Note: the PDK is modified. The flow below ran on IHP SG13G2 with a modified .lib file, in which the cells' delays, pin capacitances and power were randomly rescaled. The results are therefore not those of the original IHP SG13G2. The other PDK files (.lef, .gds, wire RC) are unchanged.

[src/rtl/mips_defs.sv]
// Shared MIPS execution-unit definitions: HI/LO unit op codes and FSM states.
package mips_defs;

    typedef enum logic [1:0] {
        OP_MULT  = 2'b00,
        OP_MULTU = 2'b01,
        OP_DIV   = 2'b10,
        OP_DIVU  = 2'b11
    } md_op_e;

    typedef enum logic [1:0] {
        ST_IDLE = 2'b00,
        ST_RUN  = 2'b01,
        ST_DONE = 2'b10
    } md_state_e;

endpackage

[src/rtl/ex_muldiv.sv]
// Iterative MULT/MULTU/DIV/DIVU unit owning the architectural HI/LO registers.
// One shift-add or restoring-divide step per falling clock edge.
module ex_muldiv
    import mips_defs::*;
#(
    parameter int XLEN = 32
) (
    input  logic            clk,
    input  logic            rstn,
    input  logic            start,
    input  logic [1:0]      op,
    input  logic [XLEN-1:0] src_a,
    input  logic [XLEN-1:0] src_b,
    input  logic            wr_hi,
    input  logic            wr_lo,
    input  logic [XLEN-1:0] wdata,
    input  logic            kill,
    output logic [XLEN-1:0] hi,
    output logic [XLEN-1:0] lo,
    output logic            busy,
    output logic            done,
    output logic            stall
);

    localparam int PW = 2 * XLEN;
    localparam int CW = $clog2(XLEN);

    md_state_e       state, state_nxt;
    md_op_e          op_q;
    logic [CW-1:0]   cnt;
    logic [XLEN-1:0] a_q, opnd, sreg;
    logic [PW-1:0]   acc, acc_step, prod;
    logic            neg_res, neg_rem, div0;
    logic            accept, last, is_div;
    logic            sgn_a, sgn_b, signed_op;
    logic [XLEN:0]   madd, trial;
    logic [XLEN-1:0] res_hi, res_lo;

    function automatic logic [XLEN-1:0] cneg(input logic [XLEN-1:0] v, input logic n);
        return n ? (~v + XLEN'(1)) : v;
    endfunction

    function automatic logic [PW-1:0] cneg_wide(input logic [PW-1:0] v, input logic n);
        return n ? (~v + PW'(1)) : v;
    endfunction

    assign accept    = (state == ST_IDLE) && start && !kill;
    assign last      = (cnt == CW'(XLEN - 1));
    assign is_div    = (op_q == OP_DIV) || (op_q == OP_DIVU);
    assign signed_op = !op[0];
    assign sgn_a     = signed_op && src_a[XLEN-1];
    assign sgn_b     = signed_op && src_b[XLEN-1];

    always_ff @(negedge clk or negedge rstn) begin
        if (!rstn) state <= ST_IDLE;
        else       state <= state_nxt;
    end

    always_comb begin
        state_nxt = state;
        busy      = 1'b0;
        done      = 1'b0;
        stall     = 1'b0;
        case (state)
            ST_IDLE: begin
                stall = start && !kill;
                if (accept) state_nxt = ST_RUN;
            end
            ST_RUN: begin
                busy  = 1'b1;
                stall = 1'b1;
                if (kill)      state_nxt = ST_IDLE;
                else if (last) state_nxt = ST_DONE;
            end
            ST_DONE: begin
                done      = 1'b1;
                state_nxt = ST_IDLE;
            end
            default: state_nxt = ST_IDLE;
        endcase
    end

    // One iteration: multiply adds the multiplicand into the upper half and shifts
    // right; divide shifts the remainder/quotient pair left and tries a subtract.
    always_comb begin
        madd  = {1'b0, acc[PW-1:XLEN]} + {1'b0, (sreg[0] ? opnd : '0)};
        trial = acc[PW-1:XLEN-1] - {1'b0, opnd};
        if (is_div)
            acc_step = trial[XLEN] ? {acc[PW-2:0], 1'b0}
                                   : {trial[XLEN-1:0], acc[XLEN-2:0], 1'b1};
        else
            acc_step = {madd, acc[XLEN-1:1]};
    end

    always_comb begin
        prod   = cneg_wide(acc_step, neg_res);
        res_hi = prod[PW-1:XLEN];
        res_lo = prod[XLEN-1:0];
        if (is_div) begin
            if (div0) begin
                res_hi = a_q;
                res_lo = '1;
            end else begin
                res_hi = cneg(acc_step[PW-1:XLEN], neg_rem);
                res_lo = cneg(acc_step[XLEN-1:0], neg_res);
            end
        end
    end

    always_ff @(negedge clk or negedge rstn) begin
        if (!rstn) begin
            op_q    <= OP_MULT;
            cnt     <= '0;
            a_q     <= '0;
            opnd    <= '0;
            sreg    <= '0;
            acc     <= '0;
            neg_res <= 1'b0;
            neg_rem <= 1'b0;
            div0    <= 1'b0;
            hi      <= '0;
            lo      <= '0;
        end else if (accept) begin
            op_q    <= md_op_e'(op);
            cnt     <= '0;
            a_q     <= src_a;
            sreg    <= cneg(src_b, sgn_b);
            neg_res <= sgn_a ^ sgn_b;
            neg_rem <= sgn_a;
            div0    <= (src_b == '0);
            if (op[1]) begin
                opnd <= cneg(src_b, sgn_b);
                acc  <= {{XLEN{1'b0}}, cneg(src_a, sgn_a)};
            end else begin
                opnd <= cneg(src_a, sgn_a);
                acc  <= '0;
            end
        end else if (state == ST_RUN && !kill) begin
            acc  <= acc_step;
            sreg <= sreg >> 1;
            cnt  <= cnt + CW'(1);
            if (last) begin
                hi <= res_hi;
                lo <= res_lo;
            end
        end else if (state == ST_IDLE) begin
            if (wr_hi) hi <= wdata;
            if (wr_lo) lo <= wdata;
        end
    end

endmodule
[config.mk]
export PLATFORM = ihp-sg13g2
export DESIGN_NAME = ex_muldiv
export DESIGN_NICKNAME = d
export VERILOG_FILES = /design/src/rtl/mips_defs.sv /design/src/rtl/ex_muldiv.sv
export SDC_FILE = /design/constraint.sdc
export NUM_CORES = 1
export LEC_CHECK = 0
export CORE_AREA = 18 18 335 338
export DETAILED_ROUTE_END_ITERATION = 6
export DIE_AREA = 0 0 353 356
export DONT_BUFFER_PORTS = 1
export LIB_FILES = /design/modified/sg13g2_stdcell_typ_1p20V_25C.lib
export PLACE_DENSITY = 0.49
export SETUP_SLACK_MARGIN = 0.3
export SLEW_MARGIN = 15
export SYNTH_ARGS = -nofsm -noshare
export SYNTH_HDL_FRONTEND = slang
export SYNTH_SLANG_ARGS = --single-unit
[constraint.sdc]
create_clock -name clk -period 5.2 [get_ports clk]
set_input_delay 0 -clock clk [delete_from_list [all_inputs] [get_ports clk]]
set_output_delay 0 -clock clk [all_outputs]
set_load 0.02 [all_outputs]
[ihp-sg13g2_excerpts/config.mk]
# Some lines of ihp-sg13g2/config.mk
# A value set with ?= is a default, which the design's own settings replace.
export DONT_USE_CELLS += \
sg13g2_lgcp_1 \
sg13g2_sighold \
sg13g2_slgcp_1 \
sg13g2_dfrbp_2
export IO_PLACER_V ?= Metal2
export IO_PLACER_H ?= Metal3
export CORE_MARGIN ?= 17.5
export PLACE_DENSITY ?= 0.65
export MIN_ROUTING_LAYER    ?= Metal2
export MAX_ROUTING_LAYER    ?= Metal5
[ihp-sg13g2_excerpts/tech.lef]
# Some lines of ihp-sg13g2/lef/sg13g2_tech.lef
LAYER Metal1
  TYPE ROUTING ;
  DIRECTION HORIZONTAL ;
  PITCH 0.42 ;
  WIDTH 0.16 ;
END Metal1
LAYER Metal2
  TYPE ROUTING ;
  DIRECTION VERTICAL ;
  PITCH 0.48 ;
  WIDTH 0.20 ;
END Metal2
LAYER Metal3
  TYPE ROUTING ;
  DIRECTION HORIZONTAL ;
  PITCH 0.42 ;
  WIDTH 0.20 ;
END Metal3
LAYER Metal4
  TYPE ROUTING ;
  DIRECTION VERTICAL ;
  PITCH 0.48 ;
  WIDTH 0.20 ;
END Metal4
LAYER Metal5
  TYPE ROUTING ;
  DIRECTION HORIZONTAL ;
  PITCH 0.42 ;
  WIDTH 0.20 ;
END Metal5
# Some lines of ihp-sg13g2/lef/sg13g2_stdcell.lef
SITE CoreSite
  CLASS CORE ;
  SIZE 0.48 BY 3.78 ;
END CoreSite
[ihp-sg13g2_excerpts/setRC.tcl]
# Some lines of ihp-sg13g2/setRC.tcl
# kohm/um and pF/um, for estimates until the routed wires are extracted.
set_layer_rc -layer Metal2 -resistance 2.53519E-03 -capacitance 1.69121E-04
set_layer_rc -layer Metal3 -resistance 1.54329E-03 -capacitance 1.82832E-04
set_layer_rc -layer Metal4 -resistance 6.31424E-04 -capacitance 1.66454E-04
set_layer_rc -layer Metal5 -resistance 6.84051E-04 -capacitance 8.57431E-05
set_wire_rc -signal -resistance 2.07259E-03 -capacitance 1.73072E-04
set_wire_rc -clock -resistance 2.48603E-03 -capacitance 1.44812E-04
[ihp-sg13g2_excerpts/modified/cells.lib]
/* modified .lib: these are not the original PDK's values */
/* Excerpt of the modified library that the flow read. It holds, for a selection of cell families,
   the type with the most total area after synthesis of run 1. The tables are samples, cut to their
   first index points. Other cells, attributes and tables are omitted. */
/* /design/modified/sg13g2_stdcell_typ_1p20V_25C.lib (modified) */
library (sg13g2_stdcell_typ_1p20V_25C) {
  delay_model : table_lookup;
  capacitive_load_unit (1,pf);
  leakage_power_unit : "1pW";
  time_unit : "1ns";
  voltage_unit : "1V";
  nom_voltage : 1.2;
  power_lut_template (POWER_7x7ds1) {
    variable_1 : input_transition_time;
    variable_2 : total_output_net_capacitance;
  }
  lu_table_template (TIMING_DELAY_7x7ds1) {
    variable_1 : input_net_transition;
    variable_2 : total_output_net_capacitance;
  }
  power_lut_template (passive_POWER_7x1ds1) {
    variable_1 : input_transition_time;
  }
  cell (sg13g2_a21oi_1) {
    area : 9.072;
    cell_leakage_power : 54.949;
    pin (Y) {
      direction : "output";
      function : "!((A1*A2)+B1)";
      max_capacitance : 0.3;
      timing () {
        related_pin : "A1";
        timing_sense : negative_unate;
        timing_type : combinational;
        cell_rise (TIMING_DELAY_7x7ds1) {
          index_1 ("0.0186, 0.0966, 0.174");
          index_2 ("0.001, 0.0234, 0.039");
          values ( \
            "0.050663, 0.192999, 0.290235", \
            "0.0784596, 0.228055, 0.325749", \
            "0.0936755, 0.257528, 0.356465" \
          );
        }
      }
    }
    pin (A1) {
      direction : "input";
      capacitance : 0.00322489;
      rise_capacitance : 0.00319493;
      fall_capacitance : 0.00325485;
    }
    pin (A2) {
      direction : "input";
      capacitance : 0.00326295;
      rise_capacitance : 0.00331253;
      fall_capacitance : 0.00321338;
    }
    pin (B1) {
      direction : "input";
      capacitance : 0.00307977;
      rise_capacitance : 0.00315522;
      fall_capacitance : 0.00300434;
    }
  }
  cell (sg13g2_and2_1) {
    area : 9.072;
    cell_leakage_power : 90.8226;
    pin (X) {
      direction : "output";
      function : "(A*B)";
      max_capacitance : 0.3;
      timing () {
        related_pin : "A";
        timing_sense : positive_unate;
        timing_type : combinational;
        cell_rise (TIMING_DELAY_7x7ds1) {
          index_1 ("0.0186, 0.0966");
          index_2 ("0.001, 0.0234");
          values ( \
            "0.0570158, 0.116171", \
            "0.084699, 0.144691" \
          );
        }
      }
    }
    pin (A) {
      direction : "input";
      capacitance : 0.00213575;
      rise_capacitance : 0.00213727;
      fall_capacitance : 0.00213422;
    }
    pin (B) {
      direction : "input";
      capacitance : 0.00213034;
      rise_capacitance : 0.00217518;
      fall_capacitance : 0.0020855;
    }
  }
  cell (sg13g2_buf_1) {
    area : 7.2576;
    cell_leakage_power : 94.8726;
    pin (X) {
      direction : "output";
      function : "A";
      max_capacitance : 0.3;
      timing () {
        related_pin : "A";
        timing_sense : positive_unate;
        timing_type : combinational;
        cell_rise (TIMING_DELAY_7x7ds1) {
          index_1 ("0.0186, 0.0966");
          index_2 ("0.001, 0.0234");
          values ( \
            "0.057156, 0.132612", \
            "0.0954204, 0.171612" \
          );
        }
      }
    }
    pin (A) {
      direction : "input";
      capacitance : 0.00210495;
      rise_capacitance : 0.00213224;
      fall_capacitance : 0.00207767;
    }
  }
  cell (sg13g2_dfrbpq_1) {
    area : 48.9888;
    cell_leakage_power : 372.677;
    pin (Q) {
      direction : "output";
      function : "IQ";
      max_capacitance : 0.3;
      timing () {
        related_pin : "CLK";
        timing_sense : non_unate;
        timing_type : rising_edge;
        cell_rise (TIMING_DELAY_7x7ds1) {
          index_1 ("0.0186, 0.0966, 0.174");
          index_2 ("0.001, 0.0234");
          values ( \
            "0.243847, 0.345627", \
            "0.302457, 0.405135", \
            "0.342501, 0.44499" \
          );
        }
      }
    }
    pin (CLK) {
      direction : "input";
      capacitance : 0.00216035;
      rise_capacitance : 0.00231609;
      fall_capacitance : 0.00197865;
      internal_power () {
        rise_power (passive_POWER_7x1ds1) {
          index_1 ("0.0186, 0.0966, 0.174");
          values ( \
            "0.0143608, 0.0138587, 0.013893" \
          );
        }
      }
    }
    pin (D) {
      direction : "input";
      capacitance : 0.0011073;
      rise_capacitance : 0.00109943;
      fall_capacitance : 0.00111518;
    }
    pin (RESET_B) {
      direction : "input";
      capacitance : 0.00396759;
      rise_capacitance : 0.00397534;
      fall_capacitance : 0.00396114;
    }
    ff (IQ,IQN) {
      clear : "RESET_B'";
      clocked_on : "CLK";
      next_state : "D";
    }
  }
  cell (sg13g2_inv_1) {
    area : 5.4432;
    cell_leakage_power : 34.6518;
    pin (Y) {
      direction : "output";
      function : "!(A)";
      max_capacitance : 0.3;
      timing () {
        related_pin : "A";
        timing_sense : negative_unate;
        timing_type : combinational;
        cell_rise (TIMING_DELAY_7x7ds1) {
          index_1 ("0.0186, 0.0966");
          index_2 ("0.001, 0.0234");
          values ( \
            "0.024472, 0.101027", \
            "0.0474017, 0.151581" \
          );
        }
      }
    }
    pin (A) {
      direction : "input";
      capacitance : 0.00263805;
      rise_capacitance : 0.00268566;
      fall_capacitance : 0.00259045;
    }
  }
  cell (sg13g2_mux2_1) {
    area : 18.144;
    cell_leakage_power : 130.56;
    pin (X) {
      direction : "output";
      function : "(!S*A0)+(S*A1)";
      max_capacitance : 0.3;
      timing () {
        related_pin : "A0";
        timing_sense : positive_unate;
        timing_type : combinational;
        cell_rise (TIMING_DELAY_7x7ds1) {
          index_1 ("0.0186, 0.0966, 0.174");
          index_2 ("0.001, 0.0234, 0.039");
          values ( \
            "0.117421, 0.222382, 0.288357", \
            "0.170204, 0.27566, 0.341778", \
            "0.206123, 0.312905, 0.379236" \
          );
        }
      }
    }
    pin (A0) {
      direction : "input";
      capacitance : 0.00283616;
      rise_capacitance : 0.00287947;
      fall_capacitance : 0.00279284;
    }
    pin (A1) {
      direction : "input";
      capacitance : 0.0029423;
      rise_capacitance : 0.00298544;
      fall_capacitance : 0.00289917;
    }
    pin (S) {
      direction : "input";
      capacitance : 0.00515132;
      rise_capacitance : 0.00519852;
      fall_capacitance : 0.00510411;
    }
  }
  cell (sg13g2_nand2_1) {
    area : 7.2576;
    cell_leakage_power : 56.0595;
    pin (Y) {
      direction : "output";
      function : "!(A*B)";
      max_capacitance : 0.3;
      timing () {
        related_pin : "A";
        timing_sense : negative_unate;
        timing_type : combinational;
        cell_rise (TIMING_DELAY_7x7ds1) {
          index_1 ("0.0186, 0.0966, 0.174");
          index_2 ("0.001, 0.0234, 0.039");
          values ( \
            "0.0302149, 0.115524, 0.173028", \
            "0.0581284, 0.172252, 0.231807", \
            "0.0720585, 0.2172, 0.283867" \
          );
        }
      }
    }
    pin (A) {
      direction : "input";
      capacitance : 0.00288593;
      rise_capacitance : 0.00292764;
      fall_capacitance : 0.00284422;
    }
    pin (B) {
      direction : "input";
      capacitance : 0.00297812;
      rise_capacitance : 0.00309603;
      fall_capacitance : 0.0028602;
    }
  }
  cell (sg13g2_nor2_1) {
    area : 7.2576;
    cell_leakage_power : 56.388;
    pin (Y) {
      direction : "output";
      function : "!(A+B)";
      max_capacitance : 0.3;
      timing () {
        related_pin : "A";
        timing_sense : negative_unate;
        timing_type : combinational;
        cell_rise (TIMING_DELAY_7x7ds1) {
          index_1 ("0.0186, 0.0966");
          index_2 ("0.001, 0.0234, 0.039");
          values ( \
            "0.0369142, 0.152167, 0.231172", \
            "0.0577373, 0.179555, 0.258826" \
          );
        }
      }
    }
    pin (A) {
      direction : "input";
      capacitance : 0.00307109;
      rise_capacitance : 0.0030423;
      fall_capacitance : 0.00309987;
    }
    pin (B) {
      direction : "input";
      capacitance : 0.00294825;
      rise_capacitance : 0.0030227;
      fall_capacitance : 0.00287379;
    }
  }
  cell (sg13g2_o21ai_1) {
    area : 9.072;
    cell_leakage_power : 107.644;
    pin (Y) {
      direction : "output";
      function : "!((A1+A2)*B1)";
      max_capacitance : 0.3;
      timing () {
        related_pin : "A1";
        timing_sense : negative_unate;
        timing_type : combinational;
        cell_rise (TIMING_DELAY_7x7ds1) {
          index_1 ("0.0186, 0.0966, 0.174");
          index_2 ("0.001, 0.0234");
          values ( \
            "0.0568153, 0.190083", \
            "0.0810461, 0.217627", \
            "0.0968014, 0.2412" \
          );
        }
      }
      internal_power () {
        related_pin : "B1";
        rise_power (POWER_7x7ds1) {
          index_1 ("0.0186, 0.0966, 0.174");
          index_2 ("0.001, 0.0234, 0.039");
          values ( \
            "0.00274456, 0.00357685, 0.00356449", \
            "0.00249601, 0.00319434, 0.0032575", \
            "0.00273631, 0.00295991, 0.00318089" \
          );
        }
      }
    }
    pin (A1) {
      direction : "input";
      capacitance : 0.00269724;
      rise_capacitance : 0.00277134;
      fall_capacitance : 0.00262314;
    }
    pin (A2) {
      direction : "input";
      capacitance : 0.00267248;
      rise_capacitance : 0.00282203;
      fall_capacitance : 0.00252293;
    }
    pin (B1) {
      direction : "input";
      capacitance : 0.0025677;
      rise_capacitance : 0.0026397;
      fall_capacitance : 0.00249571;
    }
  }
  cell (sg13g2_or2_1) {
    area : 9.072;
    cell_leakage_power : 70.0859;
    pin (X) {
      direction : "output";
      function : "(A+B)";
      max_capacitance : 0.3;
      timing () {
        related_pin : "A";
        timing_sense : positive_unate;
        timing_type : combinational;
        cell_rise (TIMING_DELAY_7x7ds1) {
          index_1 ("0.0186, 0.0966");
          index_2 ("0.001, 0.0234, 0.039");
          values ( \
            "0.0563667, 0.122341, 0.165774", \
            "0.0935304, 0.160028, 0.203514" \
          );
        }
      }
    }
    pin (A) {
      direction : "input";
      capacitance : 0.00249344;
      rise_capacitance : 0.00248389;
      fall_capacitance : 0.00250297;
    }
    pin (B) {
      direction : "input";
      capacitance : 0.00232009;
      rise_capacitance : 0.00237245;
      fall_capacitance : 0.00226772;
    }
  }
  cell (sg13g2_xnor2_1) {
    area : 14.5152;
    cell_leakage_power : 136.337;
    pin (Y) {
      direction : "output";
      function : "!(A^B)";
      max_capacitance : 0.3;
      timing () {
        related_pin : "A";
        timing_sense : non_unate;
        timing_type : combinational;
        cell_rise (TIMING_DELAY_7x7ds1) {
          index_1 ("0.0186, 0.0966");
          index_2 ("0.001, 0.0234, 0.039");
          values ( \
            "0.0815942, 0.279622, 0.414521", \
            "0.122907, 0.327875, 0.463319" \
          );
        }
      }
      internal_power () {
        related_pin : "B";
        rise_power (POWER_7x7ds1) {
          index_1 ("0.0186, 0.0966");
          index_2 ("0.001, 0.0234");
          values ( \
            "0.0107388, 0.0106942", \
            "0.0102836, 0.0104964" \
          );
        }
      }
    }
    pin (A) {
      direction : "input";
      capacitance : 0.00404769;
      rise_capacitance : 0.00407159;
      fall_capacitance : 0.00402379;
    }
    pin (B) {
      direction : "input";
      capacitance : 0.00366358;
      rise_capacitance : 0.00367892;
      fall_capacitance : 0.00364825;
    }
  }
}
The following results are with the modified .lib, not the original.
# The excerpt's cells in the synthesized netlist of run 1
[synth_cell_usage]
columns = ["lib_cell", "count", "area_um2"]
rows = [
  ["dfrbpq_1", 235, 11512.4],
  ["o21ai_1", 332, 3011.9],
  ["xnor2_1", 150, 2177.3],
  ["mux2_1", 117, 2122.8],
  ["nand2_1", 282, 2046.6],
  ["buf_1", 279, 2024.9],
  ["nor2_1", 230, 1669.2],
  ["a21oi_1", 175, 1587.6],
  ["inv_1", 109, 593.3],
  ["or2_1", 41, 372.0],
  ["and2_1", 40, 362.9],
  ["types not in the excerpt (27)", 865, 10300.4],
  ["total", 2855, 37781.3],
]

The following results are with the modified .lib, not the original.
==> flow_summary.toml, run 1 <==
[outcome]
status = "completed"

[global_routing]
antenna_found_initial = 0
grt_pass1_wl_microns = 163000
grt_pass1_vias = 20452
grt_max_degree = 236
overflow = 0
grt_use_total_pct = 11.5

[critical_path]
setup.worst_path.end_class = "flip-flop"
cp.arrival_ps = 2360
start_kind = "primary input"
critical_path_class = "in2reg"
worstReg2RegStart = "sreg[0]$_DFFE_NN0P_"
worstPathMaxFanout = 5
rr_endpoint = "hi[28]$_DFFE_NN0P_"
reg2reg_slack_ps = 590
crit_required_ps = 2760
crit_path_start = "src_a[1]"
rr_worst_depth = 17

[synth]
synthCells = 2855
yosys-mux-area-fraction_pct = 5.67
synth_xor_area_share_pct = 9.22
avgSynthCellArea_sq_um = 13.2
synthTopCellsByArea = "dfrbpq_1 (30%), o21ai_1 (8.0%), xnor2_1 (5.8%), mux2_1 (5.6%), nand2_1 (5.4%)"
synth.most_common_cell = "o21ai_1"
synth_compound_area_share_pct = 20.0
yosysUniqueCellTypes = 38
ys_ff_latch = 235
syn-cell-area_sq_mm = 0.0378
synth_simple_gate_area_share_pct = 24.5
syn_nets = 2959
synth_comb_area_leader = "simple AND/OR/NAND/NOR gates"
synth_top_area_cell = "dfrbpq_1"
synth.top_cells.by_count = "o21ai_1 (332), nand2_1 (282), buf_1 (279)"
synthFlopType = "dfrbpq_1"
ys_seq_area_share_pct = 30.5
synth_top_area_share_pct = 30.5
synth.yosys.warnings = 1

[min_path]
holdPathEnd = "sreg[31]$_DFFE_NN0P_"
hold_path_class = "reg2reg"
hold_path_startpoint = "sreg[31]$_DFFE_NN0P_"
min_path_cells = 2

[final_layout]
syn_to_final_growth_pct = 6.49
multi_input_area_sq_mm = 0.0225
layout-drive-gt1-share_pct = 3.20
postLayoutCellArea_sq_mm = 0.0402
fillerInstances = 6557
ff_latch_area_sq_mm = 0.0115
antenna_cells = 0
layout.nets = 3195

[detailed_routing]
routed_wl_microns = 115000
route.detailed.drc = 0
first_iter_violations = 1435
metal3_length_microns = 55300
drtPass1Iterations = 5
wl_metal4_microns = 4150
via_per_inst = 6.85
metal2Wirelength_microns = 55200
antenna_left = 0
vias = 21170
routedWlPerCell_microns = 37.1

[sta]
slew_violations = 0
fin_skew_ps = 23.9
worst_slack_ps = 398
tns_ps = 0
rsz0062_at_grt = "false"
final_hold_viol_count = 0
drv_fanout = 0
slew-limit-headroom_pct = 74.2
worst_pin_slew_ps = 648
setup_viol = 0

[power]
powerDensity_mw_per_mm2 = 317
power_leakage_nw = 3040
ir_worst_vdd_mv = 7.23

[floorplan]
die_h_microns = 356
start_util_pct = 37.6
fp-row-count = 84
die_x_microns = 353
die_area_sq_mm = 0.126
core-area_sq_mm = 0.100
tap_cells = 0
ioPinCount = 171

[placement]
placed_cell_area_sq_mm = 0.0369
place.gp.congestion = 0.552
io_buffers = 0
post-place-ws_ps = 106
dpl.hpwl_microns = 93400

[clock_tree]
htree_levels = 3
cts_buffers = 39
clockBufferDepth = 3
clock_latency_ps = 370
cts_tree = "done"
root_buffer = "buf_16"
clock-sinks = 235
clk_pin_slew_ps = 30

[flow_run]
cap_violations = 0
## logic make-up (layout without fill, tap and decap cells)
family,count (synthesis),after routing
AND/OR/NAND/NOR,1047,1047
XOR/XNOR,240,240
flip-flops,235,235
buffers and inverters,472,709
multiplexers,118,118
AO/OA/AOI/OAI,743,743
## how the worst max path moves through the flow
stage	endpoint	slack, ps
floorplan	opnd[30]$_DFFE_NN0P_	160
global placement	opnd[30]$_DFFE_NN0P_	130
detailed placement	opnd[30]$_DFFE_NN0P_	110
CTS	hi[28]$_DFFE_NN0P_	440
global route	hi[17]$_DFFE_NN0P_	270
finish	opnd[30]$_DFFE_NN0P_	400
## metrics by stage
step | std cells | total power, mW | util, % | hold slack [ps]
finish | 3092 | 12.8 | 40.1 | 429
CTS | 3074 | 12.6 | 39.9 | 430
global route | 3092 | 13.4 | 40.1 | 459
detailed placement | 2798 | 10.1 | 36.7 | 421
floorplan | 2855 | 8.87 | - | 379
global placement | 2798 | 10.0 | 36.7 | 413
## cells in the final DEF (no fill, tap or decap), types with 4 or more instances in the layout
cell type  count
xnor2_1      150
o21ai_1      332
or4_1         13
buf_4          4
nor3_1        77
nand3_1       67
buf_1        296
dfrbpq_1     234
buf_2         21
and3_1        20
nand2b_1      67
mux2_1       116
and2_1        40
nor2b_1       54
a221oi_1      73
a21oi_1      175
or2_1         41
or3_1         22
nand3b_1      31
inv_1        343
a22oi_1       95
nor2_1       228
buf_16        42
xor2_1        90
nand2_1      282
nand4_1       44
a21o_1        68
nor4_2        12
nor4_1        23
and4_1        12
nor3_2         6
## routing by layer
metal | vias up | global-route usage, % | part of all wire [%]
Metal5 | - | 0 | 0
Metal2 | 10131 | 26.2 | 48
Metal3 | 612 | 20.0 | 48
Metal4 | 0 | 0.257 | 3.6
Metal1 | 10427 | - | -
## worst max-delay path, stage by stage
cell      delay, ps
nor4_2          150
and4_1          180
nand3b_1        140
or4_1           220
or3_1           190
nor3_2          100
nand2b_1        150
nor3_2          120
nand2b_1        130
nor2_2          110
nand3b_1        210
nor3_1          150
nor2_1           50
xnor2_1         170
mux2_1          210
o21ai_1          70
## final cells by class
cell class / count / share of cell area, %
clock inverter: 235 / 3.18
sequential: 235 / 28.6
inverter: 109 / 1.48
clock buffer: 42 / 4.73
multi-input combinational: 2148 / 55.9
timing repair buffer: 323 / 6.07
## flip-flops by register name (all words and copies together), names as in the netlist, 2 cells and up
name and flops:
a_q 32, acc 64, cnt 5, hi 32, lo 32, opnd 32
sreg 32, state 2
## where the power goes
group | switching, mW | internal, mW | total (mW)
registers | 0.469 | 4.12 | 4.59
logic | 3.08 | 2.41 | 5.49
clock network | 0.799 | 1.88 | 2.68
## what timing repair did
| item | CTS | global route |
|---|---|---|
| setup buffers | 0 | 18 |
| resized for setup | 0 | 4 |
| setup endpoints to repair | 0 | 22 |
| hold buffers | 0 | 0 |
No activity file was read; power rests on OpenSTA's default activity.
==> inputs of run 2 (changes only) <==
- BUFFER_PORTS_ARGS: default -> -buffer_cell sg13g2_buf_4
- DONT_BUFFER_PORTS: 1 -> default
- PLACE_DENSITY: 0.49 -> 0.51
The following results are with the modified .lib, not the original.
==> run 2 against run 1 <==
Die area did not move. Sequential power shrank 2%. Final area rose by 7.5%. Setup slack lost 2.7 ps. Global-route usage increased by 0.22 points. Worst hold slack lost 17 ps. Largest power group unchanged. Highest routed layer is now Metal5.
==> flow_summary.toml, run 2 (synthesis results as in run 1) <==
[outcome]
status = "completed"

[global_routing]
grt_pass1_vias = 21738
grt_max_degree = 9
grt_use_total_pct = 11.7
antenna_found_initial = 0
grt_pass1_wl_microns = 168000
overflow = 0

[floorplan]
tap_cells = 0
ioPinCount = 171
start_util_pct = 37.6
die_x_microns = 353
die_h_microns = 356
core-area_sq_mm = 0.100
die_area_sq_mm = 0.126
fp-row-count = 84

[min_path]
hold_path_class = "reg2reg"
hold_path_startpoint = "hi[5]$_DFFE_NN0P_"

[sta]
slew_violations = 0
rsz0062_at_grt = "true"
slew-limit-headroom_pct = 76.9
final_hold_viol_count = 0
setup_viol = 0
drv_fanout = 0
tns_ps = 0
fin_skew_ps = 23.0
worst_pin_slew_ps = 579

[final_layout]
largest_register_ffs = 64
largest-register = "acc"
final_cell_count_no_fill = 3330
layout.nets = 3433
antenna_cells = 0
layout_common_cells = "buf_1 (372), inv_1 (342), o21ai_1 (332)"
layout_commonest_cell = "buf_1"
syn_to_final_growth_pct = 14.5
layout-drive-gt1-share_pct = 8.02

[detailed_routing]
route.detailed.drc = 0
via_per_inst = 6.62
routedWlPerCell_microns = 34.8
first_iter_violations = 1531
routed_wl_microns = 116000
vias = 22055
metal3_length_microns = 55400
wl_metal4_microns = 5680
antenna_left = 0
metal2Wirelength_microns = 54700
drtPass1Iterations = 5

[critical_path]
worstPathMaxFanout = 5
critical_path_class = "in2reg"
max_stage_delay_ps = 260
start_kind = "primary input"
crit_required_ps = 2770
crit_buf_inv = 1
worstReg2RegStart = "sreg[0]$_DFFE_NN0P_"
setup.worst_path.end_class = "flip-flop"
crit_path_start = "src_a[1]"
critPathSlowestCell = "xor2_1"
cpLargestDelayFamily = "simple AND/OR/NAND/NOR gates"
cp.arrival_ps = 2370
cp_cell_sequence = "buf_16, nor4_2, and4_1, nand3b_1, or4_1, or3_1, nor3_2, nand2b_1, nor3_2, nand2b_1, nor2_2, nand3b_1, nand2_1, xor2_1, mux2_1, o21ai_1"

[clock_tree]
clockBufferDepth = 3
clock-sinks = 235
htree_levels = 3
cts_tree = "done"
clock_latency_ps = 370
clk_pin_slew_ps = 30
root_buffer = "buf_16"
cts_buffers = 39

[placement]
io_buffers = 170
place.gp.congestion = 0.563
dpl.hpwl_microns = 96600
dp.cells = 3023

[power]
power_leakage_nw = 2930
ir_worst_vdd_mv = 8.59
powerDensity_mw_per_mm2 = 301

[flow_run]
cap_violations = 0
run 2: changes by cell type in the layout (fill, tap and decap cells not counted):
cell	change
buf_1	+76
buf_16	+2
buf_2	-5
buf_4	+166
buf_8	-1
dfrbpq_1	-1
dfrbpq_2	+1
inv_1	-1
inv_2	+1
nor3_1	-2
nor3_2	+2
nor4_1	-2
nor4_2	+2
run 2: final cells by class:
| cell class | instances | area (sq um) |
|---|---|---|
| multi-input cells | 2148 | 22500 |
| fillers | 6459 | 57200 |
| flip-flops and latches | 235 | 11500 |
| inverters | 109 | 597 |
| clock buffers | 42 | 1910 |
| clock inverters | 235 | 1280 |
| repair buffers | 561 | 5430 |
run 2: routing by layer:
layer / track usage [%] / vias to the layer above / share of wire (%)
Metal1: - / 10917 / -
Metal2: 26.5 / 10340 / 47
Metal3: 20.2 / 787 / 48
Metal4: 0.679 / 11 / 4.9
Metal5: 0 / - / 0.074
run 2: repair_timing:
action	CTS	global route
hold endpoints to repair	0	0
hold buffers	0	0
setup buffers	0	31
gates resized for setup	0	16
endpoints found under the setup margin	0	22
run 2: path summary, 6_finish.rpt:
check | end | slack [ps] | cells past startpoint
min | hi[5]$_DFFE_NN0P_ | 410 | 2
max in group asynchronous | acc[60]$_DFFE_NN0P_ | 1770 | 4
min in group asynchronous | acc[21]$_DFFE_NN0P_ | 2570 | 1
min reg2reg | hi[5]$_DFFE_NN0P_ | 410 | 2
max | opnd[28]$_DFFE_NN0P_ | 390 | 16
max reg2reg | hi[28]$_DFFE_NN0P_ | 520 | 19
run 2: metrics by stage:
step | setup slack, ps | hold WS [ps] | utilization [%] | power (mW) | instance area (sq um)
3_3_place_gp | 45.8 | 407 | 39.5 | 10.3 | 39700
2_1_floorplan | 164 | 379 | - | 8.87 | 37900
5_1_grt | 277 | 442 | 43.1 | 13.7 | 43300
3_5_place_dp | 10.6 | 404 | 39.5 | 10.3 | 39700
6_report | 395 | 413 | 43.1 | 13.0 | 43300
4_1_cts | 347 | 418 | 42.7 | 12.8 | 42900
run 2: where the power goes:
part	internal, mW	total, mW	switching [mW]
sequential	4.12	4.49	0.375
clock	1.88	2.68	0.793
combinational	2.63	5.84	3.21
total	8.63	13.0	4.37
run 2: worst register-to-register path, stage delays in order, from the launching register on:
cell and delay (ps):
dfrbpq_2 410, buf_2 210, buf_1 210, nand2_1 160
xnor2_1 260, or4_1 260, a21oi_1 150, o21ai_1 170
nand2b_1 100, xnor2_1 490, nand2_1 180, a22oi_1 130
nand4_1 300, nor4_2 320, nand4_1 210, buf_1 160
nor2_1 80, mux2_1 270, a221oi_1 260, a221oi_1 130
==> inputs of run 3 (changes only) <==
- CTS_BUF_LIST: default -> sg13g2_buf_2
The following results are with the modified .lib, not the original.
==> run 3 against run 2 <==
Clock skew rose by 42 ps. Sequential share of layout area grew 0.74 points. Global-route usage up 0.080 points. Clock power shrank 47%. The flow now finishes with violations (max-fanout violations).
==> flow_summary.toml, run 3 (synthesis results as in run 1) <==
[floorplan]
die_area_sq_mm = 0.126
ioPinCount = 171
die_h_microns = 356
fp-row-count = 84
die_x_microns = 353
tap_cells = 0
core-area_sq_mm = 0.100
start_util_pct = 37.6

[detailed_routing]
routedWlPerCell_microns = 34.3
route.detailed.drc = 0
routed_wl_microns = 116000
vias = 22123
via_per_inst = 6.53
drtPass1Iterations = 5
first_iter_violations = 1625
antenna_left = 0

[global_routing]
grt_use_total_pct = 11.8
grt_pass1_vias = 21902
antenna_found_initial = 0
grt_max_degree = 17
overflow = 0
grt_pass1_wl_microns = 169000

[final_layout]
layout.nets = 3456
multi_input_area_sq_mm = 0.0225
layout_commonest_cell = "inv_1"
final_cell_count_no_fill = 3388
antenna_cells = 0
layout_common_cells = "inv_1 (368), buf_1 (357), o21ai_1 (332)"
fillerInstances = 6615
layout-drive-gt1-share_pct = 9.18
ff_latch_area_sq_mm = 0.0115
largest_register_ffs = 64
largest-register = "acc"
syn_to_final_growth_pct = 11.4

[outcome]
violations = "max-fanout violations"
status = "finished, violations left"

[placement]
post-place-ws_ps = 10.6
place.gp.congestion = 0.563
dpl.hpwl_microns = 96600
dp.cells = 3023
io_buffers = 170

[critical_path]
crit_required_ps = 8180
cp.arrival_ps = 7620
worstPathMaxFanout = 8
reg2reg_slack_ps = 560
start_kind = "flip-flop"
critical_path_class = "reg2reg"
setup.worst_path.end_class = "flip-flop"

[sta]
setup_viol = 0
period_needed_ps = 4640
hold_slack_ps = 414
drv_fanout = 1
worst_slack_ps = 560
worst_pin_slew_ps = 575
clock.fmax_mhz = 216
rsz0062_at_grt = "true"
final_hold_viol_count = 0
slew-limit-headroom_pct = 77.1
fin_skew_ps = 65.2
finalCritPeriodShare_pct = 89.2
tns_ps = 0
slew_violations = 0

[clock_tree]
htree_levels = 4
cts_tree = "done"
cts_buffers = 77
cts_hold_buf = 0
clk_pin_slew_ps = 30
root_buffer = "buf_2"
clock_latency_ps = 640
clockBufferDepth = 3
clock-sinks = 235

[power]
power_leakage_nw = 2940
powerDensity_mw_per_mm2 = 278
total_power_mw = 11.7
ir_worst_vdd_mv = 8.07

[flow_run]
cap_violations = 0

[min_path]
hold_path_class = "reg2reg"
## run 3: changes by cell type in the layout (fill, tap and decap cells not counted)
cell / previous run / this run
buf_4: 170 / 173
nor4_2: 14 / 13
nor3_1: 75 / 77
buf_2: 16 / 97
inv_4: 0 / 1
inv_1: 342 / 368
buf_1: 372 / 357
nor4_1: 21 / 22
inv_2: 2 / 9
buf_16: 44 / 0
nor3_2: 8 / 6
buf_8: 1 / 0
## run 3: final cells by class
| type | instances | area share [%] |
|---|---|---|
| Timing Repair Buffer | 546 | 12.5 |
| Sequential cell | 235 | 27.4 |
| Multi-Input combinational cell | 2148 | 53.5 |
| Inverter | 109 | 1.42 |
| Clock inverter | 269 | 3.52 |
| Clock buffer | 81 | 1.75 |
## run 3: path summary, 6_finish.rpt
kind                                  endpoint  depth (start not counted)                start
setup / recovery            hi[28]$_DFFE_NN0P_                         19  sreg[0]$_DFFE_NN0P_
min in group asynchronous  acc[21]$_DFFE_NN0P_                          1                 rstn
max in group asynchronous   cnt[4]$_DFFE_NN0P_                          4                 rstn
setup reg to reg            hi[28]$_DFFE_NN0P_                         19  sreg[0]$_DFFE_NN0P_
hold reg to reg              hi[5]$_DFFE_NN0P_                          2    hi[5]$_DFFE_NN0P_
hold / removal               hi[5]$_DFFE_NN0P_                          2    hi[5]$_DFFE_NN0P_
## run 3: per-stage QoR
step,area (sq um),util (%)
global route,42100,41.9
detailed placement,39700,39.5
floorplan,37900,-
CTS,41900,41.7
global placement,39700,39.5
finish,42100,41.9
## run 3: worst max-delay path, stage by stage, from the launching register on
cell and delay (ps):
dfrbpq_2 410, buf_2 200, buf_1 210, nand2_1 160, xnor2_1 260, or4_1 260, a21oi_1 150, o21ai_1 170
nand2b_1 100, xnor2_1 490, nand2_1 180, a22oi_1 130, nand4_1 310, nor4_2 320, nand4_1 210, buf_1 150
nor2_1 70, mux2_1 270, a221oi_1 240, a221oi_1 130
## run 3: repair_timing
| action | CTS | global route |
|---|---|---|
| endpoints found under the setup margin | 0 | 17 |
| setup buffers | 0 | 16 |
| gates resized for setup | 0 | 8 |
| hold endpoints to repair | 0 | 0 |
## run 3: per-layer routing
layer / GRT usage, % / vias up / wire (microns)
Metal1: - / 10976 / -
Metal2: 26.6 / 10362 / 54800
Metal3: 20.4 / 775 / 55500
Metal4: 0.696 / 10 / 5820
Metal5: 0 / - / 66
## run 3: where the power goes
part           switching [mW]  total (mW)  internal [mW]
sequential              0.377        4.49           4.11
clock                   0.713        1.41          0.691
combinational            3.20        5.82           2.62
total                    4.29        11.7           7.43
